## config.mk

```make
export PLATFORM = ihp-sg13g2
export DESIGN_NAME = pong_control_flat
export DESIGN_NICKNAME = d
export VERILOG_FILES = /design/src/rtl/pong_control_if.sv /design/src/rtl/pong_control.sv /design/src/flat_wrapper.sv
export SDC_FILE = /design/constraint.sdc
export NUM_CORES = 1
export LEC_CHECK = 0
export BUFFER_PORTS_ARGS = -buffer_cell sg13g2_buf_2
export CAP_MARGIN = 20
export CORE_ASPECT_RATIO = 2
export CORE_UTILIZATION = 45
export CTS_BUF_LIST = sg13g2_buf_2
export CTS_CLUSTER_DIAMETER = 200
export CTS_CLUSTER_SIZE = 4
export DETAILED_ROUTE_END_ITERATION = 12
export MAX_ROUTING_LAYER = Metal4
export PLACE_DENSITY_LB_ADDON = 0.15
export REMOVE_ABC_BUFFERS = 1
export SYNTH_ARGS = -nofsm -noshare
export SYNTH_HDL_FRONTEND = slang
export SYNTH_SLANG_ARGS = --single-unit
```

## constraint.sdc

```tcl
create_clock -name clk -period 1.9 [get_ports clk]
set_clock_uncertainty 0.2 [all_clocks]
set_input_delay 0.19 -clock clk [delete_from_list [all_inputs] [get_ports clk]]
set_output_delay 0.19 -clock clk [all_outputs]
set_load 0.02 [all_outputs]
```

## src/rtl/pong_control_if.sv

```systemverilog
// Control bus between pong_control and the keyboard/start logic and Pong datapath.
// The master side is the sequencer. The slave side drives the inputs and consumes the strobes.
interface pong_control_if;
    logic       start;
    logic       gameover;
    logic       menu;
    logic       reset_delta;
    logic       set_up_clear_screen;
    logic       set_up_left_pad;
    logic       set_up_right_pad;
    logic       set_up_ball;
    logic       clear_screen;
    logic       draw_left_pad;
    logic       draw_right_pad;
    logic       draw_ball;
    logic       move_pads;
    logic       move_ball;
    logic       plot;
    logic [3:0] state;

    modport master (
        input  start, gameover,
        output menu, reset_delta,
        output set_up_clear_screen, set_up_left_pad, set_up_right_pad, set_up_ball,
        output clear_screen, draw_left_pad, draw_right_pad, draw_ball,
        output move_pads, move_ball, plot, state
    );

    modport slave (
        output start, gameover,
        input  menu, reset_delta,
        input  set_up_clear_screen, set_up_left_pad, set_up_right_pad, set_up_ball,
        input  clear_screen, draw_left_pad, draw_right_pad, draw_ball,
        input  move_pads, move_ball, plot, state
    );
endinterface

```

## src/rtl/pong_control.sv

```systemverilog
// Top-level Moore FSM for VGA Pong. It sequences the clear, draw and move strobes
// for the datapath, generates the VGA plot enable, and holds frame ticks until they are consumed.
module pong_control #(
    parameter int CLEAR_PIXELS = 19200,
    parameter int PAD_PIXELS   = 32,
    parameter int BALL_PIXELS  = 16,
    parameter int FRAME_DIV    = 833333
) (
    input  logic           clk,
    input  logic           resetn,
    pong_control_if.master bus
);

    typedef enum logic [3:0] {
        S_MENU     = 4'd0,
        S_MENU_REL = 4'd1,
        S_CLR_SU   = 4'd2,
        S_CLR      = 4'd3,
        S_LP_SU    = 4'd4,
        S_LP       = 4'd5,
        S_RP_SU    = 4'd6,
        S_RP       = 4'd7,
        S_BL_SU    = 4'd8,
        S_BL       = 4'd9,
        S_WAIT     = 4'd10,
        S_MOVE     = 4'd11,
        S_SETTLE   = 4'd12,
        S_OVER     = 4'd13,
        S_OVER_REL = 4'd14
    } state_t;

    localparam int FRAME_W = (FRAME_DIV > 2) ? $clog2(FRAME_DIV) : 1;

    localparam logic [14:0]        CLR_LAST   = 15'(CLEAR_PIXELS - 1);
    localparam logic [14:0]        PAD_LAST   = 15'(PAD_PIXELS - 1);
    localparam logic [14:0]        BALL_LAST  = 15'(BALL_PIXELS - 1);
    localparam logic [FRAME_W-1:0] FRAME_LAST = FRAME_W'(FRAME_DIV - 1);

    // The set-up and draw phases appear in the same order: clear, left pad, right pad, ball.
    localparam state_t SU_STATES   [4] = '{S_CLR_SU, S_LP_SU, S_RP_SU, S_BL_SU};
    localparam state_t DRAW_STATES [4] = '{S_CLR,    S_LP,    S_RP,    S_BL};

    state_t             state_reg, state_next;
    logic [14:0]        pix_cnt_reg, pix_cnt_next;
    logic [FRAME_W-1:0] frame_cnt_reg;
    logic               frame_pending_reg;
    logic               plot_reg;
    logic               frame_tc;
    logic               consume;
    logic [3:0]         su_hit;
    logic [3:0]         draw_hit;
    logic               drawing;

    genvar gi;
    generate
        for (gi = 0; gi < 4; gi++) begin : g_phase
            assign su_hit[gi]   = (state_reg == SU_STATES[gi]);
            assign draw_hit[gi] = (state_reg == DRAW_STATES[gi]);
        end
    endgenerate

    assign drawing  = |draw_hit;
    assign frame_tc = (frame_cnt_reg == FRAME_LAST);

    always_ff @(posedge clk or negedge resetn) begin
        if (!resetn) begin
            state_reg         <= S_MENU;
            pix_cnt_reg       <= '0;
            frame_cnt_reg     <= '0;
            frame_pending_reg <= 1'b0;
            plot_reg          <= 1'b0;
        end else begin
            state_reg         <= state_next;
            pix_cnt_reg       <= pix_cnt_next;
            frame_cnt_reg     <= frame_tc ? '0 : frame_cnt_reg + FRAME_W'(1);
            // A new tick wins over a same-cycle consume, so no tick is ever dropped.
            frame_pending_reg <= frame_tc | (frame_pending_reg & ~consume);
            // Delayed one cycle to line up with the datapath's registered x/y.
            plot_reg          <= drawing;
        end
    end

    always_comb begin
        state_next   = state_reg;
        pix_cnt_next = pix_cnt_reg;
        consume      = 1'b0;
        case (state_reg)
            S_MENU:     if (bus.start)  state_next = S_MENU_REL;
            S_MENU_REL: if (!bus.start) state_next = S_CLR_SU;
            S_CLR_SU: begin
                pix_cnt_next = '0;
                state_next   = S_CLR;
            end
            S_CLR: begin
                if (pix_cnt_reg == CLR_LAST) state_next   = S_LP_SU;
                else                         pix_cnt_next = pix_cnt_reg + 15'd1;
            end
            S_LP_SU: begin
                pix_cnt_next = '0;
                state_next   = S_LP;
            end
            S_LP: begin
                if (pix_cnt_reg == PAD_LAST) state_next   = S_RP_SU;
                else                         pix_cnt_next = pix_cnt_reg + 15'd1;
            end
            S_RP_SU: begin
                pix_cnt_next = '0;
                state_next   = S_RP;
            end
            S_RP: begin
                if (pix_cnt_reg == PAD_LAST) state_next   = S_BL_SU;
                else                         pix_cnt_next = pix_cnt_reg + 15'd1;
            end
            S_BL_SU: begin
                pix_cnt_next = '0;
                state_next   = S_BL;
            end
            S_BL: begin
                if (pix_cnt_reg == BALL_LAST) state_next   = S_WAIT;
                else                          pix_cnt_next = pix_cnt_reg + 15'd1;
            end
            S_WAIT: begin
                if (frame_pending_reg) begin
                    consume    = 1'b1;
                    state_next = S_MOVE;
                end
            end
            S_MOVE:     state_next = S_SETTLE;
            // gameover is sampled one cycle after MOVE so it reflects the updated scores.
            S_SETTLE:   state_next = bus.gameover ? S_OVER : S_CLR_SU;
            S_OVER:     if (bus.start)  state_next = S_OVER_REL;
            S_OVER_REL: if (!bus.start) state_next = S_MENU;
            default:    state_next = S_MENU;
        endcase
    end

    assign bus.menu                = (state_reg == S_MENU) || (state_reg == S_MENU_REL);
    assign bus.reset_delta         = |su_hit;
    assign bus.set_up_clear_screen = su_hit[0];
    assign bus.set_up_left_pad     = su_hit[1];
    assign bus.set_up_right_pad    = su_hit[2];
    assign bus.set_up_ball         = su_hit[3];
    assign bus.clear_screen        = draw_hit[0];
    assign bus.draw_left_pad       = draw_hit[1];
    assign bus.draw_right_pad      = draw_hit[2];
    assign bus.draw_ball           = draw_hit[3];
    assign bus.move_pads           = (state_reg == S_MOVE);
    assign bus.move_ball           = (state_reg == S_MOVE);
    assign bus.plot                = plot_reg;
    assign bus.state               = state_reg;

endmodule
```

## src/flat_wrapper.sv

```systemverilog
// flat-port wrapper written by rule: the top's interface ports become plain ports
module pong_control_flat 
#(
    parameter int CLEAR_PIXELS = 19200,
    parameter int PAD_PIXELS   = 32,
    parameter int BALL_PIXELS  = 16,
    parameter int FRAME_DIV    = 833333
)
  (clk, resetn, bus_start, bus_gameover, bus_menu, bus_reset_delta, bus_set_up_clear_screen, bus_set_up_left_pad, bus_set_up_right_pad, bus_set_up_ball, bus_clear_screen, bus_draw_left_pad, bus_draw_right_pad, bus_draw_ball, bus_move_pads, bus_move_ball, bus_plot, bus_state);
  pong_control_if bus_i ();
  input  logic clk;
  input  logic resetn;
  input wire logic [$bits(bus_i.start)-1:0] bus_start;
  input wire logic [$bits(bus_i.gameover)-1:0] bus_gameover;
  output wire logic [$bits(bus_i.menu)-1:0] bus_menu;
  output wire logic [$bits(bus_i.reset_delta)-1:0] bus_reset_delta;
  output wire logic [$bits(bus_i.set_up_clear_screen)-1:0] bus_set_up_clear_screen;
  output wire logic [$bits(bus_i.set_up_left_pad)-1:0] bus_set_up_left_pad;
  output wire logic [$bits(bus_i.set_up_right_pad)-1:0] bus_set_up_right_pad;
  output wire logic [$bits(bus_i.set_up_ball)-1:0] bus_set_up_ball;
  output wire logic [$bits(bus_i.clear_screen)-1:0] bus_clear_screen;
  output wire logic [$bits(bus_i.draw_left_pad)-1:0] bus_draw_left_pad;
  output wire logic [$bits(bus_i.draw_right_pad)-1:0] bus_draw_right_pad;
  output wire logic [$bits(bus_i.draw_ball)-1:0] bus_draw_ball;
  output wire logic [$bits(bus_i.move_pads)-1:0] bus_move_pads;
  output wire logic [$bits(bus_i.move_ball)-1:0] bus_move_ball;
  output wire logic [$bits(bus_i.plot)-1:0] bus_plot;
  output wire logic [$bits(bus_i.state)-1:0] bus_state;
  assign bus_i.start = bus_start;
  assign bus_i.gameover = bus_gameover;
  assign bus_menu = bus_i.menu;
  assign bus_reset_delta = bus_i.reset_delta;
  assign bus_set_up_clear_screen = bus_i.set_up_clear_screen;
  assign bus_set_up_left_pad = bus_i.set_up_left_pad;
  assign bus_set_up_right_pad = bus_i.set_up_right_pad;
  assign bus_set_up_ball = bus_i.set_up_ball;
  assign bus_clear_screen = bus_i.clear_screen;
  assign bus_draw_left_pad = bus_i.draw_left_pad;
  assign bus_draw_right_pad = bus_i.draw_right_pad;
  assign bus_draw_ball = bus_i.draw_ball;
  assign bus_move_pads = bus_i.move_pads;
  assign bus_move_ball = bus_i.move_ball;
  assign bus_plot = bus_i.plot;
  assign bus_state = bus_i.state;
  pong_control #(.CLEAR_PIXELS(CLEAR_PIXELS), .PAD_PIXELS(PAD_PIXELS), .BALL_PIXELS(BALL_PIXELS), .FRAME_DIV(FRAME_DIV)) u_core (.clk(clk), .resetn(resetn), .bus(bus_i));
endmodule
```

# Yosys cells after proc, flatten, opt, wreduce, memory -nomap -nowiden
# Cells that the tools add are included.
# word_totals
ram_bits	0
romBits	0
regBits	41
output_inout_bits	17
latch_bits	0
n_memories	0
# classes
order_cmp	0
div	0
addsub	2
shifts	0
n_reduce_logical	8
eq_ne	30
bitwise_logic	3
n_mul	0
n_mux	18
# op_table
op	count
15-bit one-hot mux with 4 select lines	1
4-bit one-hot mux with 15 select lines	1
15-bit 2-to-1 mux	3
4-bit 2-to-1 mux	10
4-bit equality test (second input constant)	7
20-bit by 1-bit adder with 20-bit output (second input constant)	1
20-bit equality test (second input constant)	1
20-bit 2-to-1 mux	1
4-bit by 3-bit equality test with 1-bit output (second input constant)	4
15-bit by 1-bit adder with 15-bit output (second input constant)	1
15-bit equality test (second input constant)	1
15-bit by 4-bit equality test with 1-bit output (second input constant)	1
15-bit by 5-bit equality test with 1-bit output (second input constant)	1
2-bit != test (second input constant)	7
2-bit by 1-bit != test with 1-bit output (second input constant)	5
9-bit AND reduction	1
4-bit by 2-bit equality test with 1-bit output (second input constant)	2
4-bit OR reduction	2
4-bit by 1-bit equality test with 1-bit output (second input constant)	1
4-bit zero test	1
4-bit AND reduction	1
4-bit nonzero test	1
1-bit 2-to-1 mux	2
2-bit OR reduction	1
other kinds (4)	4

# Depth between registers and ports, before layout
# Gate-level depths: netlist (run 1).
# depth
ltp_word	5
depth_mapped	7
depth_no_buf	5

# Least setup slack after synthesis (run 1)
# OpenSTA, ideal clock, no wires.
# synth_path
path_type	register -> register
startpoint	reg u_core.state_reg[3], in the netlist u_core.bus.state[3]
endpoint	reg u_core.pix_cnt_reg[5]
setup_ps	138
arrival_ps	1213
slack_ps	349
stages_incl_launch_ff	7
path_cell_list	dfrbpq_1 buf_2 buf_2 nor3_1 nand2_2 and2_1 a221oi_1
# synth_lines
item	line_no	source
start, declared	pong_control.sv:43	state_t state_reg, state_next;
start signal, assigned	pong_control.sv:73	state_reg <= state_next;
4-bit by 2-bit equality test with 1-bit output *	--	
net bus_clear_screen	flat_wrapper.sv:21	output wire logic [$bits(bus_i.clear_screen)-1:0] bus_clear_screen;
2-bit != test (no source line) / 4-bit nonzero test (equally long branches)	--	
4-bit AND reduction (no source line)	--	
end signal, assigned	pong_control.sv:74	pix_cnt_reg <= pix_cnt_next;
end, declared	pong_control.sv:44	logic [14:0] pix_cnt_reg, pix_cnt_next;
# The timed path passes the listed nets; every way through them passes the cells marked *.
# A chain may end at the register's enable or synchronous reset.

# Final worst setup path (run 1)
# layout_path
startpoint	reg u_core.state_reg[3], in the netlist u_core.bus.state[3]
endpoint	out bus_reset_delta
# layout_via
elab_chain_len	2
# layout_lines
item	line_no	source
4-bit by 2-bit equality test with 1-bit output (tied with other cells)	pong_control.sv:57	assign su_hit[gi] = (state_reg == SU_STATES[gi]);
4-bit OR reduction *	pong_control.sv:138	assign bus.reset_delta = |su_hit;
end, declared	flat_wrapper.sv:16	output wire logic [$bits(bus_i.reset_delta)-1:0] bus_reset_delta;
# Mark *: on every way between the ends. The rest lies on a longest branch, timed or not.

==> results.cfg, run 1 <==
[grt]
antenna_found_initial = 0
grt_max_degree = 9
overflow = 0
grt_first_pass_wirelength_mm = 12.4
grt_util_all_layers_pct = 8.70
grt_pass1_vias = 2037

[power]
p_per_area_mw_per_mm2 = 481
power.switching_mw = 0.647
swShare_pct = 28.6
power_mw = 2.26
p_seq_share_pct = 59.4
power.share.clock_pct = 13.3
p_comb_share_pct = 27.3
irDropWorstVdd_mv = 4.32
internal_power_mw = 1.61
p_leak_nw = 308

[routing]
vias = 2166
viasPerCell = 6.64
drt-total-wl_mm = 7.71
drt_pass1_iterations = 4
antenna_left = 0
wl_per_cell_um = 23.6
drc = 0
drt_iter0_markers = 208

[timing]
final-setup-viol-count = 0
tns_ps = 0
hold_viol_final = 0
max_freq_mhz = 610
tightest_slew_ps = 332
timing.final.max_slew_violations = 0
max_slew_margin_pct = 86.7
fin_crit_sh_pct = 86.3
period_needed_ps = 1640
rsz0062_at_grt = no
drv_fanout = 0
setup_slack_ps = 261

[floorplanning]
core_mm2 = 0.00934
dieHeight_um = 173
initial_core_util_pct = 45.9
num_rows = 36
io_pins = 21
die-area_mm2 = 0.0180
taps = 0
die_x_um = 104

[worst_hold_path]
hold_class = reg -> reg
hold_depth = 1
min_from = u_core.frame_cnt_reg[3]
min_to = u_core.frame_cnt_reg[3]

[clock_tree]
cts_buffers = 9
path_clk_slew_ps = 70
htree_levels = 3
cts.repair.resized = 0
worstSkewPairLatency_ps = 250
root_buffer = buf_2
clock_path_buffers = 2
clock_sinks = 41
cts_setup_buffers = 0
cts_tree = built

[placed_design]
dpl_cell_area_mm2 = 0.00454
dp_slack_ps = 302
gp_congestion = 0.593
dp_hpwl_mm = 6.03
numPortBuffers = 20

[layout]
n_fill_cell = 538
antenna_cells = 0
final_net_count = 325
utilization_pct = 50.3
final_area_mm2 = 0.00470
largest_reg_flops = 20
final_layout_size_suffix_gt1_share_pct = 10.1
synthToLayoutAreaGrowth_pct = 9.57

[worst_setup_path]
worst_ep_required_time_ps = 1510
r2r_end = u_core.frame_cnt_reg[15]
arrival_ps = 1250
reg2reg_slack_ps = 270
rr_startpoint = u_core.frame_cnt_reg[0]
critPathMaxFanout = 7
worstSetupPathType = reg -> out
critPathLaunchType = register
r2r_cells = 5
end_kind = output pin

[logic_synthesis]
synth_area_leader_cell = dfrbpq_1
synth_area_per_cell_um2 = 15.6
ys_seq_elements = 41
yosysSeqAreaShare_pct = 46.9
yosys-top-cells-count = dfrbpq_1, nor2_1, nand2_1, nand3_1, nand4_1
synthFlopType = dfrbpq_1
yosysWarningCount = 1
synth_top_area_share_pct = 46.9
synthDistinctLibCells = 31
netlist_area_mm2 = 0.00429
syn_inst = 275
synth_area_leaders = dfrbpq_1, nor2_1, nand4_1, nand3_1, xnor2_1
yosysMostFrequentCell = dfrbpq_1

[run]
max-cap-violations = 0

[outcome]
outcome = finished clean
## repair_timing
action / CTS / global route
endpoints found under the setup margin: 0 / 0
endpoints found under the hold margin: 3 / 1
hold buffers: 1 / 1
## layout by cell type, fill, tap and decap left out, types with 8 or more instances in the layout
cell | synthesis | layout
a21oi_1 | 14 | 14
buf_1 | 9 | 24
buf_2 | 2 | 30
dfrbpq_1 | 41 | 41
inv_1 | 16 | 23
nand2_1 | 20 | 20
nand3_1 | 20 | 20
nand4_1 | 18 | 18
nor2_1 | 32 | 32
nor3_1 | 16 | 16
o21ai_1 | 8 | 8
xnor2_1 | 11 | 11
xor2_1 | 9 | 9
## worst max-delay path, cell delays in order (launching register included)
cell and delay, ps:
dfrbpq_1 270, inv_1 120, xnor2_1 250, nor2_1 200
buf_2 150
## metrics by stage
step           instances  hold slack (ps)
6_report             326              105
5_1_grt              326              131
4_1_cts              325             4.22
3_5_place_dp         308             86.8
3_3_place_gp         308             92.7
2_1_floorplan        263             68.3
## metal layers
| layer | vias up | routed length [µm] | track usage, % |
|---|---|---|---|
| Metal5 | - | 0 | - |
| Metal4 | 0 | 404 | 0 |
| Metal3 | 82 | 2670 | 7.44 |
| Metal2 | 982 | 4630 | 19.0 |
| Metal1 | 1102 | - | - |
## worst max-delay path by stage
stage / startpoint / to / slack [ps] / depth (start not counted)
floorplan: u_core.bus.state[0] / u_core.pix_cnt_reg[4] / 200 / 5
global placement: u_core.pix_cnt_reg[3] / u_core.pix_cnt_reg[14] / 330 / 5
detailed placement: u_core.frame_cnt_reg[0] / u_core.frame_cnt_reg[15] / 300 / 5
CTS: u_core.bus.state[3] / bus_reset_delta / 220 / 4
global route: u_core.bus.state[3] / bus_reset_delta / 80 / 4
finish: u_core.bus.state[3] / bus_reset_delta / 260 / 4
## power by group through the flow
stage / Sequential, mW / Combinational, mW / Clock, mW
floorplan: 1.40 / 0.346 / 0
global placement: 1.36 / 0.617 / 0
detailed placement: 1.37 / 0.617 / 0
CTS: 1.34 / 0.622 / 0.310
global route: 1.35 / 0.692 / 0.343
finish: 1.34 / 0.617 / 0.301
## final cells by class
type / instances / area, µm² / share of cell area [%]
clock inverters: 7 / 38.1 / 0.811
multi-input cells: 206 / 2080 / 44.4
inverters: 16 / 87.1 / 1.85
flip-flops and latches: 41 / 2010 / 42.8
clock buffers: 9 / 81.6 / 1.74
repair buffers: 47 / 397 / 8.46
## logic make-up (layout without fill, tap and decap cells)
family	count (synthesis)	after routing	synth area share, %
compound gates	37	37	9.01
simple gates	146	146	31.5
xor+xnor	20	20	6.77
flops	41	41	46.9
buf+inv	28	79	4.53
mux	3	3	1.27
Note: power is estimated with default switching activity, not from simulation.
==> inputs of run 2 (changes only) <==
CORE_ASPECT_RATIO = unset   (was 2)
CORE_UTILIZATION = 61   (was 45)
==> run 2 against run 1 <==
- wire length down 3.3%
- non-clock buffer count down 2
- global-route usage up 2.3 points
- critical endpoint is now bus_set_up_clear_screen
- largest power group unchanged
==> results.cfg, run 2 (synthesized netlist as in run 1, its figures left out) <==
[routing]
drt_pass1_iterations = 4
wl_per_cell_um = 23.0
drt_iter0_markers = 116
viasPerCell = 6.74
wl_metal2_mm = 3.66
drc = 0
metal4_length_um = 287
wl_metal3_mm = 3.51
drt-total-wl_mm = 7.45
antenna_left = 0
vias = 2183

[power]
p_per_area_mw_per_mm2 = 485
swShare_pct = 29.0
internal_power_mw = 1.61
p_comb_share_pct = 27.0
irDropWorstVdd_mv = 3.31
p_leak_nw = 145
power.switching_mw = 0.657
power.share.clock_pct = 13.7
power_mw = 2.27
p_seq_share_pct = 59.3

[clock_tree]
htree_levels = 3
path_clk_slew_ps = 70
worstSkewPairLatency_ps = 260
clock_path_buffers = 2
cts_setup_buffers = 0
cts_tree = built
clock_sinks = 41
root_buffer = buf_2
cts_buffers = 9

[timing]
holdWs_ps = 90.0
tightest_slew_ps = 355
tns_ps = 0
max_freq_mhz = 611
setup_slack_ps = 263
hold_viol_final = 0
rsz0062_at_grt = no
drv_fanout = 0
max_slew_margin_pct = 85.8
period_needed_ps = 1640
timing.final.max_slew_violations = 0
fin_crit_sh_pct = 86.2
final-setup-viol-count = 0

[placed_design]
dp_hpwl_mm = 5.44
numPortBuffers = 20
gp_congestion = 0.686
dp_slack_ps = 357
place_inst = 306

[worst_setup_path]
rr_startpoint = u_core.pix_cnt_reg[8]
worstSetupPathType = reg -> out
worst_ep_required_time_ps = 1510
arrival_ps = 1250
crit_end = bus_set_up_clear_screen
r2r_end = u_core.pix_cnt_reg[5]
crit_start = u_core.bus.state[0]
r2r_cells = 5
reg2reg_slack_ps = 280
end_kind = output pin
critPathMaxFanout = 8
critPathLaunchType = register

[outcome]
outcome = finished clean

[layout]
n_fill_cell = 305
largest_reg_flops = 20
synthToLayoutAreaGrowth_pct = 9.19
mostFrequentLayoutCell = dfrbpq_1
final_net_count = 323
antenna_cells = 0
final_layout_size_suffix_gt1_share_pct = 9.88
final_cell_count_no_fill = 324
final_cell_mix = dfrbpq_1, nor2_1, buf_2

[grt]
grt_util_all_layers_pct = 11.0
grt_max_degree = 9
overflow = 0
grt_pass1_vias = 2157
grt_first_pass_wirelength_mm = 12.7
antenna_found_initial = 0

[floorplanning]
io_pins = 21
dieHeight_um = 119
die_x_um = 119
core_mm2 = 0.00663
die-area_mm2 = 0.0141
num_rows = 21
taps = 0
initial_core_util_pct = 64.6

[run]
max-cap-violations = 0

[worst_hold_path]
hold_class = in -> reg
==> run 2: area by class of cell <==
type                       count  area, µm²  area share, %
sequential                    41       2010           42.9
clock buffer                   9       81.6           1.74
inverter                      16       87.1           1.86
timing repair buffer          45        381           8.14
multi-input combinational    206       2080           44.5
clock inverter                 7       38.1          0.814
==> run 2: worst min-delay path by stage <==
stage                               to  slack [ps]                     from  depth (start not counted)
2_1_floorplan  u_core.frame_cnt_reg[3]          70  u_core.frame_cnt_reg[3]                          1
3_3_place_gp   u_core.frame_cnt_reg[3]          80  u_core.frame_cnt_reg[3]                          1
3_5_place_dp   u_core.frame_cnt_reg[6]         100  u_core.frame_cnt_reg[6]                          1
4_1_cts            u_core.bus.state[1]           1             bus_gameover                          4
5_1_grt            u_core.bus.state[3]          90                bus_start                          5
6_report           u_core.bus.state[3]          90                bus_start                          5
==> run 2: critical path, stage by stage, from the launching register on <==
cell      delay, ps
dfrbpq_1        210
buf_1           150
inv_1           130
buf_1           150
nand2_1         120
nor3_1          100
buf_2           130
==> run 2: per-layer routing <==
layer   global-route usage, %  share of wire [%]
Metal3                   12.7                 47
Metal4                      0                3.9
Metal2                   19.7                 49
Metal5                      -                  0
==> run 2: timing repair <==
item	4_1_cts	5_1_grt
hold buffers	1	1
endpoints found under the hold margin	4	1
gates resized for setup	0	0
==> run 2: through the flow <==
| step | util (%) | cell area, µm² |
|---|---|---|
| 2_1_floorplan | - | 4180 |
| 3_3_place_gp | 68.3 | 4530 |
| 3_5_place_dp | 68.3 | 4530 |
| 4_1_cts | 70.3 | 4660 |
| 5_1_grt | 70.6 | 4680 |
| 6_report | 70.6 | 4680 |
==> run 2: power groups by stage <==
stage	Combinational [mW]	Clock, mW	Sequential (mW)
floorplan	0.346	0	1.40
global placement	0.593	0	1.36
detailed placement	0.600	0	1.36
CTS	0.610	0.317	1.34
global route	0.680	0.352	1.35
finish	0.613	0.311	1.34
